`config.mk`:
```
export PLATFORM = ihp-sg13g2
export DESIGN_NAME = baby_loader_flat
export DESIGN_NICKNAME = d
export VERILOG_FILES = /design/src/rtl/baby_loader_if.sv /design/src/rtl/baby_loader.sv /design/src/flat_wrapper.sv
export SDC_FILE = /design/constraint.sdc
export NUM_CORES = 1
export LEC_CHECK = 0
export BUFFER_PORTS_ARGS = -buffer_cell sg13g2_buf_4
export CORE_UTILIZATION = 49
export DETAILED_ROUTE_END_ITERATION = 6
export PLACE_DENSITY = 0.72
export SYNTH_ARGS = -nofsm -noshare
export SYNTH_HDL_FRONTEND = slang
export SYNTH_SLANG_ARGS = --single-unit
```
`constraint.sdc`:
```
create_clock -name clk -period 0.97 [get_ports clk]
set_input_delay 0.194 -clock clk [delete_from_list [all_inputs] [get_ports clk]]
set_output_delay 0.194 -clock clk [all_outputs]
set_load 0.005 [all_outputs]
```
`src/rtl/baby_loader_if.sv`:
```
// Byte-stream receive handshake and store write port of the Baby loader.
// master drives the byte stream and consumes store writes; slave is the loader.
interface baby_loader_if;
    logic [7:0]  rx_data;
    logic        rx_valid;
    logic        rx_ready;
    logic [4:0]  ram_addr;
    logic [31:0] ram_din;
    logic        ram_we;

    modport master (
        output rx_data,
        output rx_valid,
        input  rx_ready,
        input  ram_addr,
        input  ram_din,
        input  ram_we
    );

    modport slave (
        input  rx_data,
        input  rx_valid,
        output rx_ready,
        output ram_addr,
        output ram_din,
        output ram_we
    );
endinterface

```
`src/rtl/baby_loader.sv`:
```
// Serial frame loader for the Baby store: header, little-endian words, XOR checksum.
// Writes each word one cycle after its last byte and releases the core on a good frame.
module baby_loader #(
    parameter logic [7:0]  HEADER = 8'h55,
    parameter int unsigned WORDS  = 32
) (
    input  logic         clk,
    input  logic         rst_n,
    baby_loader_if.slave bus,
    output logic         cpu_hold,
    output logic         start,
    output logic         err,
    output logic [5:0]   words_loaded
);

    typedef enum logic [2:0] {
        IDLE,
        DATA,
        CSUM,
        DONE,
        ERROR
    } state_t;

    localparam logic [4:0] LAST_IDX = 5'(WORDS - 1);

    state_t      state_q, state_d;
    logic [1:0]  byte_cnt_q, byte_cnt_d;
    logic [4:0]  word_idx_q, word_idx_d;
    logic [23:0] word_q, word_d;
    logic [7:0]  xor_q, xor_d;
    logic        we_q, we_d;
    logic [4:0]  addr_q, addr_d;
    logic [31:0] din_q, din_d;
    logic        ready_q, ready_d;
    logic        hold_q, hold_d;
    logic        start_q, start_d;
    logic        err_q, err_d;
    logic [5:0]  loaded_q, loaded_d;
    logic        accept;

    assign accept = bus.rx_valid && ready_q;

    always_ff @(posedge clk or negedge rst_n) begin
        if (!rst_n) begin
            state_q    <= IDLE;
            byte_cnt_q <= '0;
            word_idx_q <= '0;
            word_q     <= '0;
            xor_q      <= '0;
            we_q       <= 1'b0;
            addr_q     <= '0;
            din_q      <= '0;
            ready_q    <= 1'b0;
            hold_q     <= 1'b1;
            start_q    <= 1'b0;
            err_q      <= 1'b0;
            loaded_q   <= '0;
        end else begin
            state_q    <= state_d;
            byte_cnt_q <= byte_cnt_d;
            word_idx_q <= word_idx_d;
            word_q     <= word_d;
            xor_q      <= xor_d;
            we_q       <= we_d;
            addr_q     <= addr_d;
            din_q      <= din_d;
            ready_q    <= ready_d;
            hold_q     <= hold_d;
            start_q    <= start_d;
            err_q      <= err_d;
            loaded_q   <= loaded_d;
        end
    end

    always_comb begin
        state_d    = state_q;
        byte_cnt_d = byte_cnt_q;
        word_idx_d = word_idx_q;
        word_d     = word_q;
        xor_d      = xor_q;
        we_d       = 1'b0;
        addr_d     = addr_q;
        din_d      = din_q;
        hold_d     = hold_q;
        err_d      = err_q;
        // words_loaded counts completed store writes
        loaded_d   = we_q ? loaded_q + 6'd1 : loaded_q;

        unique case (state_q)
            IDLE: begin
                if (accept && bus.rx_data == HEADER) begin
                    state_d    = DATA;
                    byte_cnt_d = '0;
                    word_idx_d = '0;
                    xor_d      = '0;
                    loaded_d   = '0;
                    hold_d     = 1'b1;
                    err_d      = 1'b0;
                end
            end
            DATA: begin
                if (accept) begin
                    xor_d      = xor_q ^ bus.rx_data;
                    byte_cnt_d = byte_cnt_q + 2'd1;
                    unique case (byte_cnt_q)
                        2'd0: word_d[7:0]   = bus.rx_data;
                        2'd1: word_d[15:8]  = bus.rx_data;
                        2'd2: word_d[23:16] = bus.rx_data;
                        2'd3: begin
                            // last byte bypasses word_q so the write issues on the next cycle
                            we_d       = 1'b1;
                            addr_d     = word_idx_q;
                            din_d      = {bus.rx_data, word_q};
                            word_idx_d = word_idx_q + 5'd1;
                            if (word_idx_q == LAST_IDX) begin
                                state_d = CSUM;
                            end
                        end
                        default: ;
                    endcase
                end
            end
            CSUM: begin
                if (accept) begin
                    state_d = (bus.rx_data == xor_q) ? DONE : ERROR;
                end
            end
            DONE:    state_d = IDLE;
            ERROR:   state_d = IDLE;
            default: state_d = IDLE;
        endcase

        start_d = (state_d == DONE);
        if (state_d == DONE) begin
            hold_d = 1'b0;
        end
        if (state_d == ERROR) begin
            err_d = 1'b1;
        end
        ready_d = (state_d == IDLE) || (state_d == DATA) || (state_d == CSUM);
    end

    assign bus.rx_ready  = ready_q;
    assign bus.ram_addr  = addr_q;
    assign bus.ram_din   = din_q;
    assign bus.ram_we    = we_q;
    assign cpu_hold      = hold_q;
    assign start         = start_q;
    assign err           = err_q;
    assign words_loaded  = loaded_q;

endmodule

```
`src/flat_wrapper.sv`:
```
// flat-port wrapper written by rule: the top's interface ports become plain ports
module baby_loader_flat 
#(
    parameter logic [7:0]  HEADER = 8'h55,
    parameter int unsigned WORDS  = 32
)
  (clk, rst_n, cpu_hold, start, err, words_loaded, bus_rx_data, bus_rx_valid, bus_rx_ready, bus_ram_addr, bus_ram_din, bus_ram_we);
  baby_loader_if bus_i ();
  input  logic clk;
  input  logic rst_n;
  output logic cpu_hold;
  output logic start;
  output logic err;
  output logic [5:0] words_loaded;
  input wire logic [$bits(bus_i.rx_data)-1:0] bus_rx_data;
  input wire logic [$bits(bus_i.rx_valid)-1:0] bus_rx_valid;
  output wire logic [$bits(bus_i.rx_ready)-1:0] bus_rx_ready;
  output wire logic [$bits(bus_i.ram_addr)-1:0] bus_ram_addr;
  output wire logic [$bits(bus_i.ram_din)-1:0] bus_ram_din;
  output wire logic [$bits(bus_i.ram_we)-1:0] bus_ram_we;
  assign bus_i.rx_data = bus_rx_data;
  assign bus_i.rx_valid = bus_rx_valid;
  assign bus_rx_ready = bus_i.rx_ready;
  assign bus_ram_addr = bus_i.ram_addr;
  assign bus_ram_din = bus_i.ram_din;
  assign bus_ram_we = bus_i.ram_we;
  baby_loader #(.HEADER(HEADER), .WORDS(WORDS)) u_core (.clk(clk), .rst_n(rst_n), .bus(bus_i), .cpu_hold(cpu_hold), .start(start), .err(err), .words_loaded(words_loaded));
endmodule
```
==> impl_metrics.tcl, run 1 <==
set metrics [dict create \
    first_global_vias 3028 \
    drt_pre_antenna_iters 4 \
    antenna_violations_before_repair 0 \
    total_power_draw_uw 9670 \
    critical_path.reg2reg.endpoint "u_core.words_loaded[1]" \
    worst_path_max_delay_cell "sg13g2_dfrbpq_2" \
    postRouteWirelength_um 12900 \
    final_critical_path_setup_slack_ns -0.0406 \
    fanout_violations 1 \
    synth_cells 309 \
    die-area_sq_mm 0.0240 \
    synthTopCellsByCount "sg13g2_dfrbpq_1, sg13g2_mux2_1, sg13g2_o21ai_1" \
    post-route-drc-count 0 \
    r2r_start "u_core.state_q[2]" \
    timing.critical_path.to_type "flop" \
    clk_latency_ns 0.34 \
    grt_usage 0.0751 \
    final_min_period_over_clock_period 1.04 \
    slowest_delay_ns 0.19 \
    cp_cell_sequence "nor2_2 -> nand4_1 -> buf_2 -> buf_8 -> nor3_2 -> buf_8 -> buf_16 -> nor2_2" \
    cp_max_fanout 7 \
    detailroute.via_count 2776 \
    ratio_of_cells_with_drive_above_1_in_the_final_layout 0.289 \
    synth.area.top_cells "sg13g2_dfrbpq_1, sg13g2_mux2_1, sg13g2_o21ai_1" \
    p_per_area_mw_per_mm2 1030 \
    share_seq_of_total_power 0.623 \
    reg2reg_slack_ns -0.04 \
    vdd_drop_max_v 0.0129 \
    post_synth_num_cell_types 29 \
    power.combinational.fraction 0.136 \
    post-synth-top-count-cell "sg13g2_dfrbpq_1" \
    viasPerCell 5.81 \
    report.final.setup_viol 27 \
    violations "fanout limit, setup timing" \
    p_int_uw 7950 \
    power.switching_fraction 0.178 \
    timing.critical_path.from_type "flop" \
    worst_path_clk_slew_ns 0.04 \
    insertedDiodeCount 0 \
    clkPwrFrac 0.242 \
    p_switching_uw 1720 \
    cts_stage_hold_buffer_count 0 \
    synth_area_sq_mm 0.00705 \
    floorplan.core_area_sq_mm 0.0140 \
    grt_pass1_wl_um 20200 \
    outcome "complete, but fails checks" \
    reg2regPathDepth 8 \
    unrepaired_setup_endpoints_after_global_routing "true" \
    report.final.hold_viol_count 0 \
    final_max_slew_viol_count 0 \
    clock_tree.buffer_depth 2 \
    worstPathArrival_ns 1.23 \
    hpwlAfterDp_um 9540 \
    p_leak_uw 0.367 \
    timing.clock.skew_ns 0.00388 \
    max_cap_violations 0 \
    fin_nets 476 \
    crit_required_ns 1.19 \
    synth_area_per_cell_sq_um 22.8 \
    tap_count 0 \
    synth_warnings 1 \
    place.port_buffers 58 \
    postLayoutCoreUtil 0.670 \
    routedWlPerCell_um 27.0 \
    ys_ff_latch 90 \
    floorplan.die.height_um 155 \
    clock-root-buffer "sg13g2_buf_4" \
    synth_largest_area_cell "sg13g2_dfrbpq_1" \
    synth-seq-area-share 0.626 \
    final_period_minus_worst_setup_slack_ns 1.01 \
    first_iter_violations 131 \
    grt.overflow.total 0 \
    max-slew-margin-rel 0.915 \
    grt_max_degree 17 \
    die-width_um 155 \
    crit_path_buffers_inverters 4 \
    net_count_after_synthesis 320 \
    synth_flop_cell "sg13g2_dfrbpq_1" \
    tritoncts.num_buffers 17 \
    critical_path_class "reg -> reg" \
    cts.htree.levels 4 \
    yosysTopAreaCellShare 0.626 \
    cts_sinks 90 \
    initial_utilization 0.503 \
    tightestPinTransition_ns 0.214 \
    antenna_violating_nets_post_route 0 \
    timing.fmax_mhz 989 \
    floorplan.rows 31 \
    flow.area_growth_from_synthesis_pct 33.1 \
    fillerInstances 650 \
    cp_top_family "buffers and inverters" \
    clock_tree_from_tritoncts "built" \
    worst_min_delay_path_category "in -> async" \
    io_pins 59 \
    final_replace_weighted_congestion 0.467 \
]
[worst max-delay path by stage]
| stage | startpoint | endpoint | slack (ns) | cells after the start |
|---|---|---|---|---|
| 2_1_floorplan | u_core.state_q[1] | u_core.word_q[0] | -0.07 | 4 |
| 3_3_place_gp | bus_rx_data[6] | u_core.cpu_hold | -0.17 | 7 |
| 3_5_place_dp | bus_rx_data[6] | u_core.word_idx_q[1] | -0.20 | 8 |
| 4_1_cts | u_core.state_q[0] | u_core.words_loaded[2] | -0.03 | 8 |
| 5_1_grt | u_core.state_q[2] | u_core.words_loaded[1] | -0.08 | 8 |
| 6_report | u_core.state_q[2] | u_core.words_loaded[1] | -0.04 | 8 |
[registers in the layout, indices dropped and copies added, names as in the netlist]
name / cells
u_core.word_q: 24
u_core.word_idx_q: 5
u_core.xor_q: 8
u_core.bus.ram_din: 32
u_core.err: 1
u_core.byte_cnt_q: 2
u_core.start: 1
u_core.bus.ram_we: 1
u_core.state_q: 3
u_core.bus.ram_addr: 5
u_core.cpu_hold: 1
u_core.bus.rx_ready: 1
u_core.words_loaded: 6
[kinds of logic after synthesis]
family | Yosys count | synth area share
mux | 59 | 0.152
compound gates | 46 | 0.0628
flops | 90 | 0.626
xor+xnor | 14 | 0.0288
buf+inv | 23 | 0.0257
simple gates | 77 | 0.105
[repair_timing]
item	4_1_cts	5_1_grt
gates resized for setup	16	17
pin swaps	17	13
setup endpoints to repair	73	82
setup buffers	5	6
[cells in the final DEF (no fill, tap or decap), types with 4 or more instances in the layout]
| master | n |
|---|---|
| sg13g2_a21oi_1 | 4 |
| sg13g2_a22oi_1 | 10 |
| sg13g2_and2_1 | 7 |
| sg13g2_buf_1 | 61 |
| sg13g2_buf_16 | 4 |
| sg13g2_buf_2 | 18 |
| sg13g2_buf_4 | 64 |
| sg13g2_buf_8 | 26 |
| sg13g2_dfrbpq_1 | 82 |
| sg13g2_dfrbpq_2 | 8 |
| sg13g2_inv_1 | 18 |
| sg13g2_mux2_1 | 59 |
| sg13g2_nand2_1 | 11 |
| sg13g2_nand2b_1 | 19 |
| sg13g2_nand3_1 | 5 |
| sg13g2_nor2_2 | 8 |
| sg13g2_nor2b_1 | 4 |
| sg13g2_o21ai_1 | 29 |
| sg13g2_xor2_1 | 12 |
[through the flow]
step / instances / instance area, sq um / setup slack (ns) / setup TNS [ns] / hold WS [ns]
floorplan: 309 / 7060 / -0.0706 / -0.567 / 0.270
global placement: 438 / 8630 / -0.172 / -6.70 / 0.279
CTS: 475 / 9240 / -0.0283 / -0.291 / 0.0676
finish: 478 / 9380 / -0.0406 / -0.357 / 0.0780
global route: 478 / 9380 / -0.0810 / -2.88 / 0.0529
detailed placement: 438 / 8630 / -0.204 / -7.91 / 0.285
[power groups by stage]
stage / clock network, uW / logic [uW] / registers [uW]
global placement: 0 / 1210 / 6060
finish: 2340 / 1310 / 6020
global route: 2500 / 1440 / 6070
floorplan: 0 / 527 / 6050
detailed placement: 0 / 1230 / 6080
CTS: 2360 / 1290 / 6030
[per-layer routing]
layer   share of wire  up-vias  wire length, um  track usage
Metal5              0        -                0            0
Metal3           0.42       36             5390        0.115
Metal4          0.012        0              155            0
Metal1              -     1486                -            -
Metal2           0.57     1254             7360        0.195
[worst register-to-register path, stage delays in order, from the launching register on]
cell,delay [ns]
sg13g2_dfrbpq_2,0.19
sg13g2_nor2_2,0.08
sg13g2_nand4_1,0.11
sg13g2_buf_2,0.13
sg13g2_buf_8,0.08
sg13g2_nor3_2,0.09
sg13g2_buf_8,0.11
sg13g2_buf_16,0.08
sg13g2_nor2_2,0.03
[final cells by class]
type | count | area (sq um) | area share
flip-flops and latches | 90 | 4420 | 0.472
multi-input cells | 196 | 2510 | 0.268
repair buffers | 147 | 1870 | 0.200
clock buffers | 26 | 457 | 0.0487
inverters | 13 | 83.5 | 0.00890
clock inverters | 6 | 32.7 | 0.00348
Note: power is estimated with default switching activity, not from simulation.
==> inputs of run 2 (changes only) <==
- CAP_MARGIN: default -> 15
- REMOVE_ABC_BUFFERS: default -> 1
==> impl_metrics.tcl, run 2 (synthesized netlist as in run 1, its figures left out) <==
set metrics [dict create \
    outcome "complete, but fails checks" \
    violations "fanout limit, setup timing" \
    timing.fmax_mhz 958 \
    tightestPinTransition_ns 0.229 \
    crit_required_ns 1.18 \
    worst_path_max_delay_cell "sg13g2_dfrbpq_1" \
    io_pins 59 \
    first_iter_violations 171 \
    antenna_violating_nets_post_route 0 \
    grt_usage 0.0746 \
    tritoncts.num_buffers 17 \
    mostFrequentLayoutCells "sg13g2_dfrbpq_1, sg13g2_buf_4, sg13g2_mux2_1" \
    critical_path_class "reg -> reg" \
    final_critical_path_setup_slack_ns -0.0737 \
    grt.overflow.total 0 \
    critical_path.reg2reg.endpoint "u_core.word_q[12]" \
    floorplan.rows 31 \
    reg2reg_slack_ns -0.07 \
    floorplan.die.height_um 155 \
    cts_sinks 90 \
    worstPathArrival_ns 1.26 \
    fin_nets 487 \
    insertedDiodeCount 0 \
    vdd_drop_max_v 0.0164 \
    detailed_place.area_sq_mm 0.00855 \
    place_ws_ns -0.204 \
    hpwlAfterDp_um 9460 \
    final_min_period_over_clock_period 1.08 \
    post-route-drc-count 0 \
    report.final.hold_viol_count 0 \
    clock_tree.buffer_depth 2 \
    total_power_draw_uw 9520 \
    grt_max_degree 17 \
    cts.htree.levels 4 \
    max-slew-margin-rel 0.909 \
    final_period_minus_worst_setup_slack_ns 1.04 \
    worst_min_delay_path_category "in -> async" \
    unrepaired_setup_endpoints_after_global_routing "true" \
    timing.critical_path.from_type "flop" \
    cp_cell_sequence "buf_1 -> nor2_2 -> nand2_2 -> nor3_2 -> buf_8 -> mux2_1" \
    crit_path_buffers_inverters 2 \
    fanout_violations 1 \
    cp_max_fanout 6 \
    final_replace_weighted_congestion 0.478 \
    dp.cells 444 \
    p_leak_uw 0.367 \
    worst_hold_slack_ns 0.163 \
    clock_tree_from_tritoncts "built" \
    final_cell_area_sq_mm 0.00952 \
    timing.critical_path.to_type "flop" \
    postRouteWirelength_um 13000 \
    routedWlPerCell_um 27.0 \
    worst-path-stages 6 \
    reg2regPathDepth 6 \
    flow.area_growth_from_synthesis_pct 35.1 \
    ratio_of_cells_with_drive_above_1_in_the_final_layout 0.302 \
    first_global_vias 2990 \
    clock-root-buffer "sg13g2_buf_4" \
    drt_pre_antenna_iters 4 \
    final_cell_count_no_fill 480 \
    r2r_start "u_core.state_q[2]" \
    worst_path_clk_slew_ns 0.04 \
    die-width_um 155 \
    report.final.setup_viol 62 \
    layout.cells.most_common "sg13g2_dfrbpq_1" \
    final_max_slew_viol_count 0 \
    detailroute.wirelength.metal4_um 155 \
    tap_count 0 \
    wl_metal3_um 5190 \
    grt_pass1_wl_um 20100 \
    clk_latency_ns 0.33 \
    largest_register_ffs 32 \
    initial_utilization 0.503 \
    place.port_buffers 58 \
    cp_top_family "simple AND/OR/NAND/NOR gates" \
    antenna_violations_before_repair 0 \
    die-area_sq_mm 0.0240 \
    detailroute.via_count 2783 \
    floorplan.core_area_sq_mm 0.0140 \
    max_cap_violations 0 \
    wl_metal2_um 7610 \
    p_per_area_mw_per_mm2 1000 \
    viasPerCell 5.80 \
    slowest_delay_ns 0.18 \
    timing.clock.skew_ns 0.00306 \
]
[run 2: area by class of cell]
cell class,count,area (sq um)
timing repair buffer,158,2090
inverter,13,83.5
sequential,90,4420
fill,613,4480
clock buffer,17,392
multi-input combinational,196,2500
clock inverter,6,32.7
[run 2: timing repair]
action / in CTS / in global routing
pin swaps: 11 / 12
cloned: 0 / 0
hold buffers: 0 / 0
resized for setup: 32 / 26
endpoints found under the setup margin: 79 / 86
setup buffers: 8 / 5
[run 2: worst reg2reg max path, stage by stage, from the launching register on]
cell and delay (ns):
sg13g2_dfrbpq_1 0.18, sg13g2_buf_1 0.08, sg13g2_nor2_2 0.09, sg13g2_nand2_2 0.11
sg13g2_nor3_2 0.16, sg13g2_buf_8 0.14, sg13g2_mux2_1 0.16
[run 2: where the power goes]
part / switching, uW / internal [uW]
combinational: 508 / 819
sequential: 243 / 5780
clock: 908 / 1260
[run 2: how the worst max path moves through the flow]
| stage | from | endpoint |
|---|---|---|
| after global placement | bus_rx_data[4] | u_core.words_loaded[2] |
| after global routing | u_core.byte_cnt_q[1] | u_core.word_idx_q[1] |
| after floorplan | u_core.byte_cnt_q[1] | u_core.word_idx_q[1] |
| after CTS | u_core.state_q[2] | u_core.word_q[8] |
| final | u_core.state_q[2] | u_core.word_q[12] |
| after detailed placement | bus_rx_data[4] | u_core.words_loaded[4] |
[run 2: layer usage]
| metal | share of wire | up-vias | GRT usage |
|---|---|---|---|
| Metal3 | 0.40 | 37 | 0.108 |
| Metal4 | 0.012 | 0 | 0.00152 |
| Metal2 | 0.59 | 1256 | 0.199 |
| Metal5 | 0 | - | 0 |
| Metal1 | - | 1490 | - |
[run 2: through the flow]
stage | utilization | TNS [ns]
after detailed placement | 0.611 | -9.68
after CTS | 0.662 | -1.38
final | 0.680 | -2.78
after global routing | 0.680 | -6.52
after global placement | 0.611 | -7.77
after floorplan | - | -36.80
==> inputs of run 3 (changes only) <==
- CELL_PAD_IN_SITES_DETAIL_PLACEMENT: default -> 2
- CELL_PAD_IN_SITES_GLOBAL_PLACEMENT: default -> 2
- CORE_UTILIZATION: 49 -> 37
- PLACE_DENSITY: 0.72 -> 0.75
==> impl_metrics.tcl, run 3 (synthesized netlist as in run 1, its figures left out) <==
set metrics [dict create \
    p_leak_uw 0.640 \
    place.port_buffers 58 \
    critPathLaunch "u_core.state_q[2]" \
    tritoncts.num_buffers 17 \
    floorplan.die.height_um 173 \
    unrepaired_setup_endpoints_after_global_routing "true" \
    fin_nets 488 \
    endpoint "u_core.bus.ram_din[30]" \
    setup_total_negative_slack_ns -5.56 \
    fillerInstances 1098 \
    outcome "complete, but fails checks" \
    worst_path_clk_slew_ns 0.04 \
    crit_required_ns 1.20 \
    report.final.setup_viol 80 \
    worst_min_delay_path_category "in -> async" \
    grt_usage 0.0705 \
    final-seq-area_sq_mm 0.00442 \
    hpwlAfterDp_um 11100 \
    layout.cells.most_common "sg13g2_dfrbpq_1" \
    post-route-drc-count 0 \
    drt_pre_antenna_iters 6 \
    max-slew-margin-rel 0.877 \
    tightestPinTransition_ns 0.307 \
    first_iter_violations 118 \
    violations "fanout limit, setup timing" \
    final_period_minus_worst_setup_slack_ns 1.11 \
    largest_register_ffs 32 \
    clock_tree_from_tritoncts "built" \
    first_global_vias 3266 \
    antenna_violating_nets_post_route 0 \
    crit_path_buffers_inverters 5 \
    viasPerCell 6.05 \
    clock-root-buffer "sg13g2_buf_4" \
    detailroute.wirelength.metal4_um 173 \
    insertedDiodeCount 0 \
    mostFrequentLayoutCells "sg13g2_dfrbpq_1, sg13g2_buf_4, sg13g2_mux2_1" \
    cp_cell_sequence "buf_2 -> nor2_2 -> nand3_1 -> buf_4 -> buf_16 -> buf_8 -> buf_16 -> mux2_1" \
    wl_metal3_um 6320 \
    fanout_violations 1 \
    worst-path-stages 8 \
    grt_pass1_wl_um 23800 \
    final_min_period_over_clock_period 1.14 \
    vdd_drop_max_v 0.0127 \
    top_layer "Metal4" \
    cts_sinks 90 \
    detailroute.via_count 2911 \
    timing.clock.skew_ns 0.00674 \
    tap_count 0 \
    grt.overflow.total 0 \
    critical_path.reg2reg.endpoint "u_core.bus.ram_din[30]" \
    die-width_um 173 \
    grt_max_degree 17 \
    report.final.hold_viol_count 0 \
    reg2regPathDepth 8 \
    final_critical_path_setup_slack_ns -0.137 \
    floorplan.rows 36 \
    max_cap_violations 0 \
    critical_path_class "reg -> reg" \
    flow.area_growth_from_synthesis_pct 36.5 \
    cts.htree.levels 4 \
    floorplan.core_area_sq_mm 0.0187 \
    p_per_area_mw_per_mm2 1010 \
    final_max_slew_viol_count 0 \
    ratio_of_cells_with_drive_above_1_in_the_final_layout 0.310 \
    clk_latency_ns 0.34 \
    timing.critical_path.from_type "flop" \
    multiInputGateArea_sq_mm 0.00253 \
    initial_utilization 0.376 \
    slowest_delay_ns 0.18 \
    timing.fmax_mhz 903 \
    worst_path_max_delay_cell "sg13g2_dfrbpq_1" \
    antenna_violations_before_repair 0 \
    worstPathArrival_ns 1.33 \
    cp_top_family "buffers and inverters" \
    die-area_sq_mm 0.0299 \
    timing.critical_path.to_type "flop" \
    routedWlPerCell_um 33.4 \
    cp_common_cell "sg13g2_buf_16" \
    reg2reg_slack_ns -0.14 \
    io_pins 59 \
    wl_metal2_um 9590 \
    postRouteWirelength_um 16100 \
    cp_max_fanout 4 \
    clock_tree.buffer_depth 2 \
    r2r_start "u_core.state_q[2]" \
    final_replace_weighted_congestion 0.473 \
    place_ws_ns -0.241 \
]
## run 3: what timing repair did
action                     4_1_cts  5_1_grt
setup endpoints to repair       87       93
setup buffers                   17        6
hold buffers                     0        0
pin swaps                       10        8
gates resized for setup         34       35
## run 3: layout make-up
cell class              instances  area share
clock buffers                  17      0.0407
multi-input cells             196       0.263
flip-flops and latches         90       0.459
clock inverters                 6     0.00339
inverters                      13     0.00867
repair buffers                159       0.225
## run 3: power by group
part / internal (uW) / switching (uW)
Combinational: 854 / 597
Clock: 1260 / 958
Sequential: 5780 / 228
Total: 7890 / 1780
## run 3: worst min path at each step
stage,startpoint,endpoint,slack (ns),cells after the start
final,rst_n,u_core.bus.ram_din[26],0.08,1
after CTS,rst_n,u_core.bus.ram_din[26],0.08,1
after floorplan,u_core.bus.ram_addr[0],u_core.bus.ram_addr[0],0.27,2
after global routing,rst_n,u_core.bus.ram_din[26],0.06,1
after global placement,u_core.bus.ram_addr[0],u_core.bus.ram_addr[0],0.28,2
after detailed placement,u_core.bus.ram_addr[0],u_core.bus.ram_addr[0],0.29,2
## run 3: metrics by stage
stage / utilization / power (uW) / instance area, sq um / hold slack (ns) / instances
after CTS: 0.502 / 9640 / 9410 / 0.0824 / 481
after global placement: 0.457 / 7310 / 8570 / 0.280 / 442
after floorplan: - / 6560 / 6940 / 0.270 / 299
after detailed placement: 0.457 / 7370 / 8570 / 0.294 / 442
after global routing: 0.513 / 10100 / 9620 / 0.0618 / 481
final: 0.513 / 9680 / 9620 / 0.0816 / 481
## run 3: metal layers
layer	global-route usage	up-vias
Metal5	0	-
Metal4	0	0
Metal3	0.101	23
Metal2	0.193	1390
Metal1	-	1498
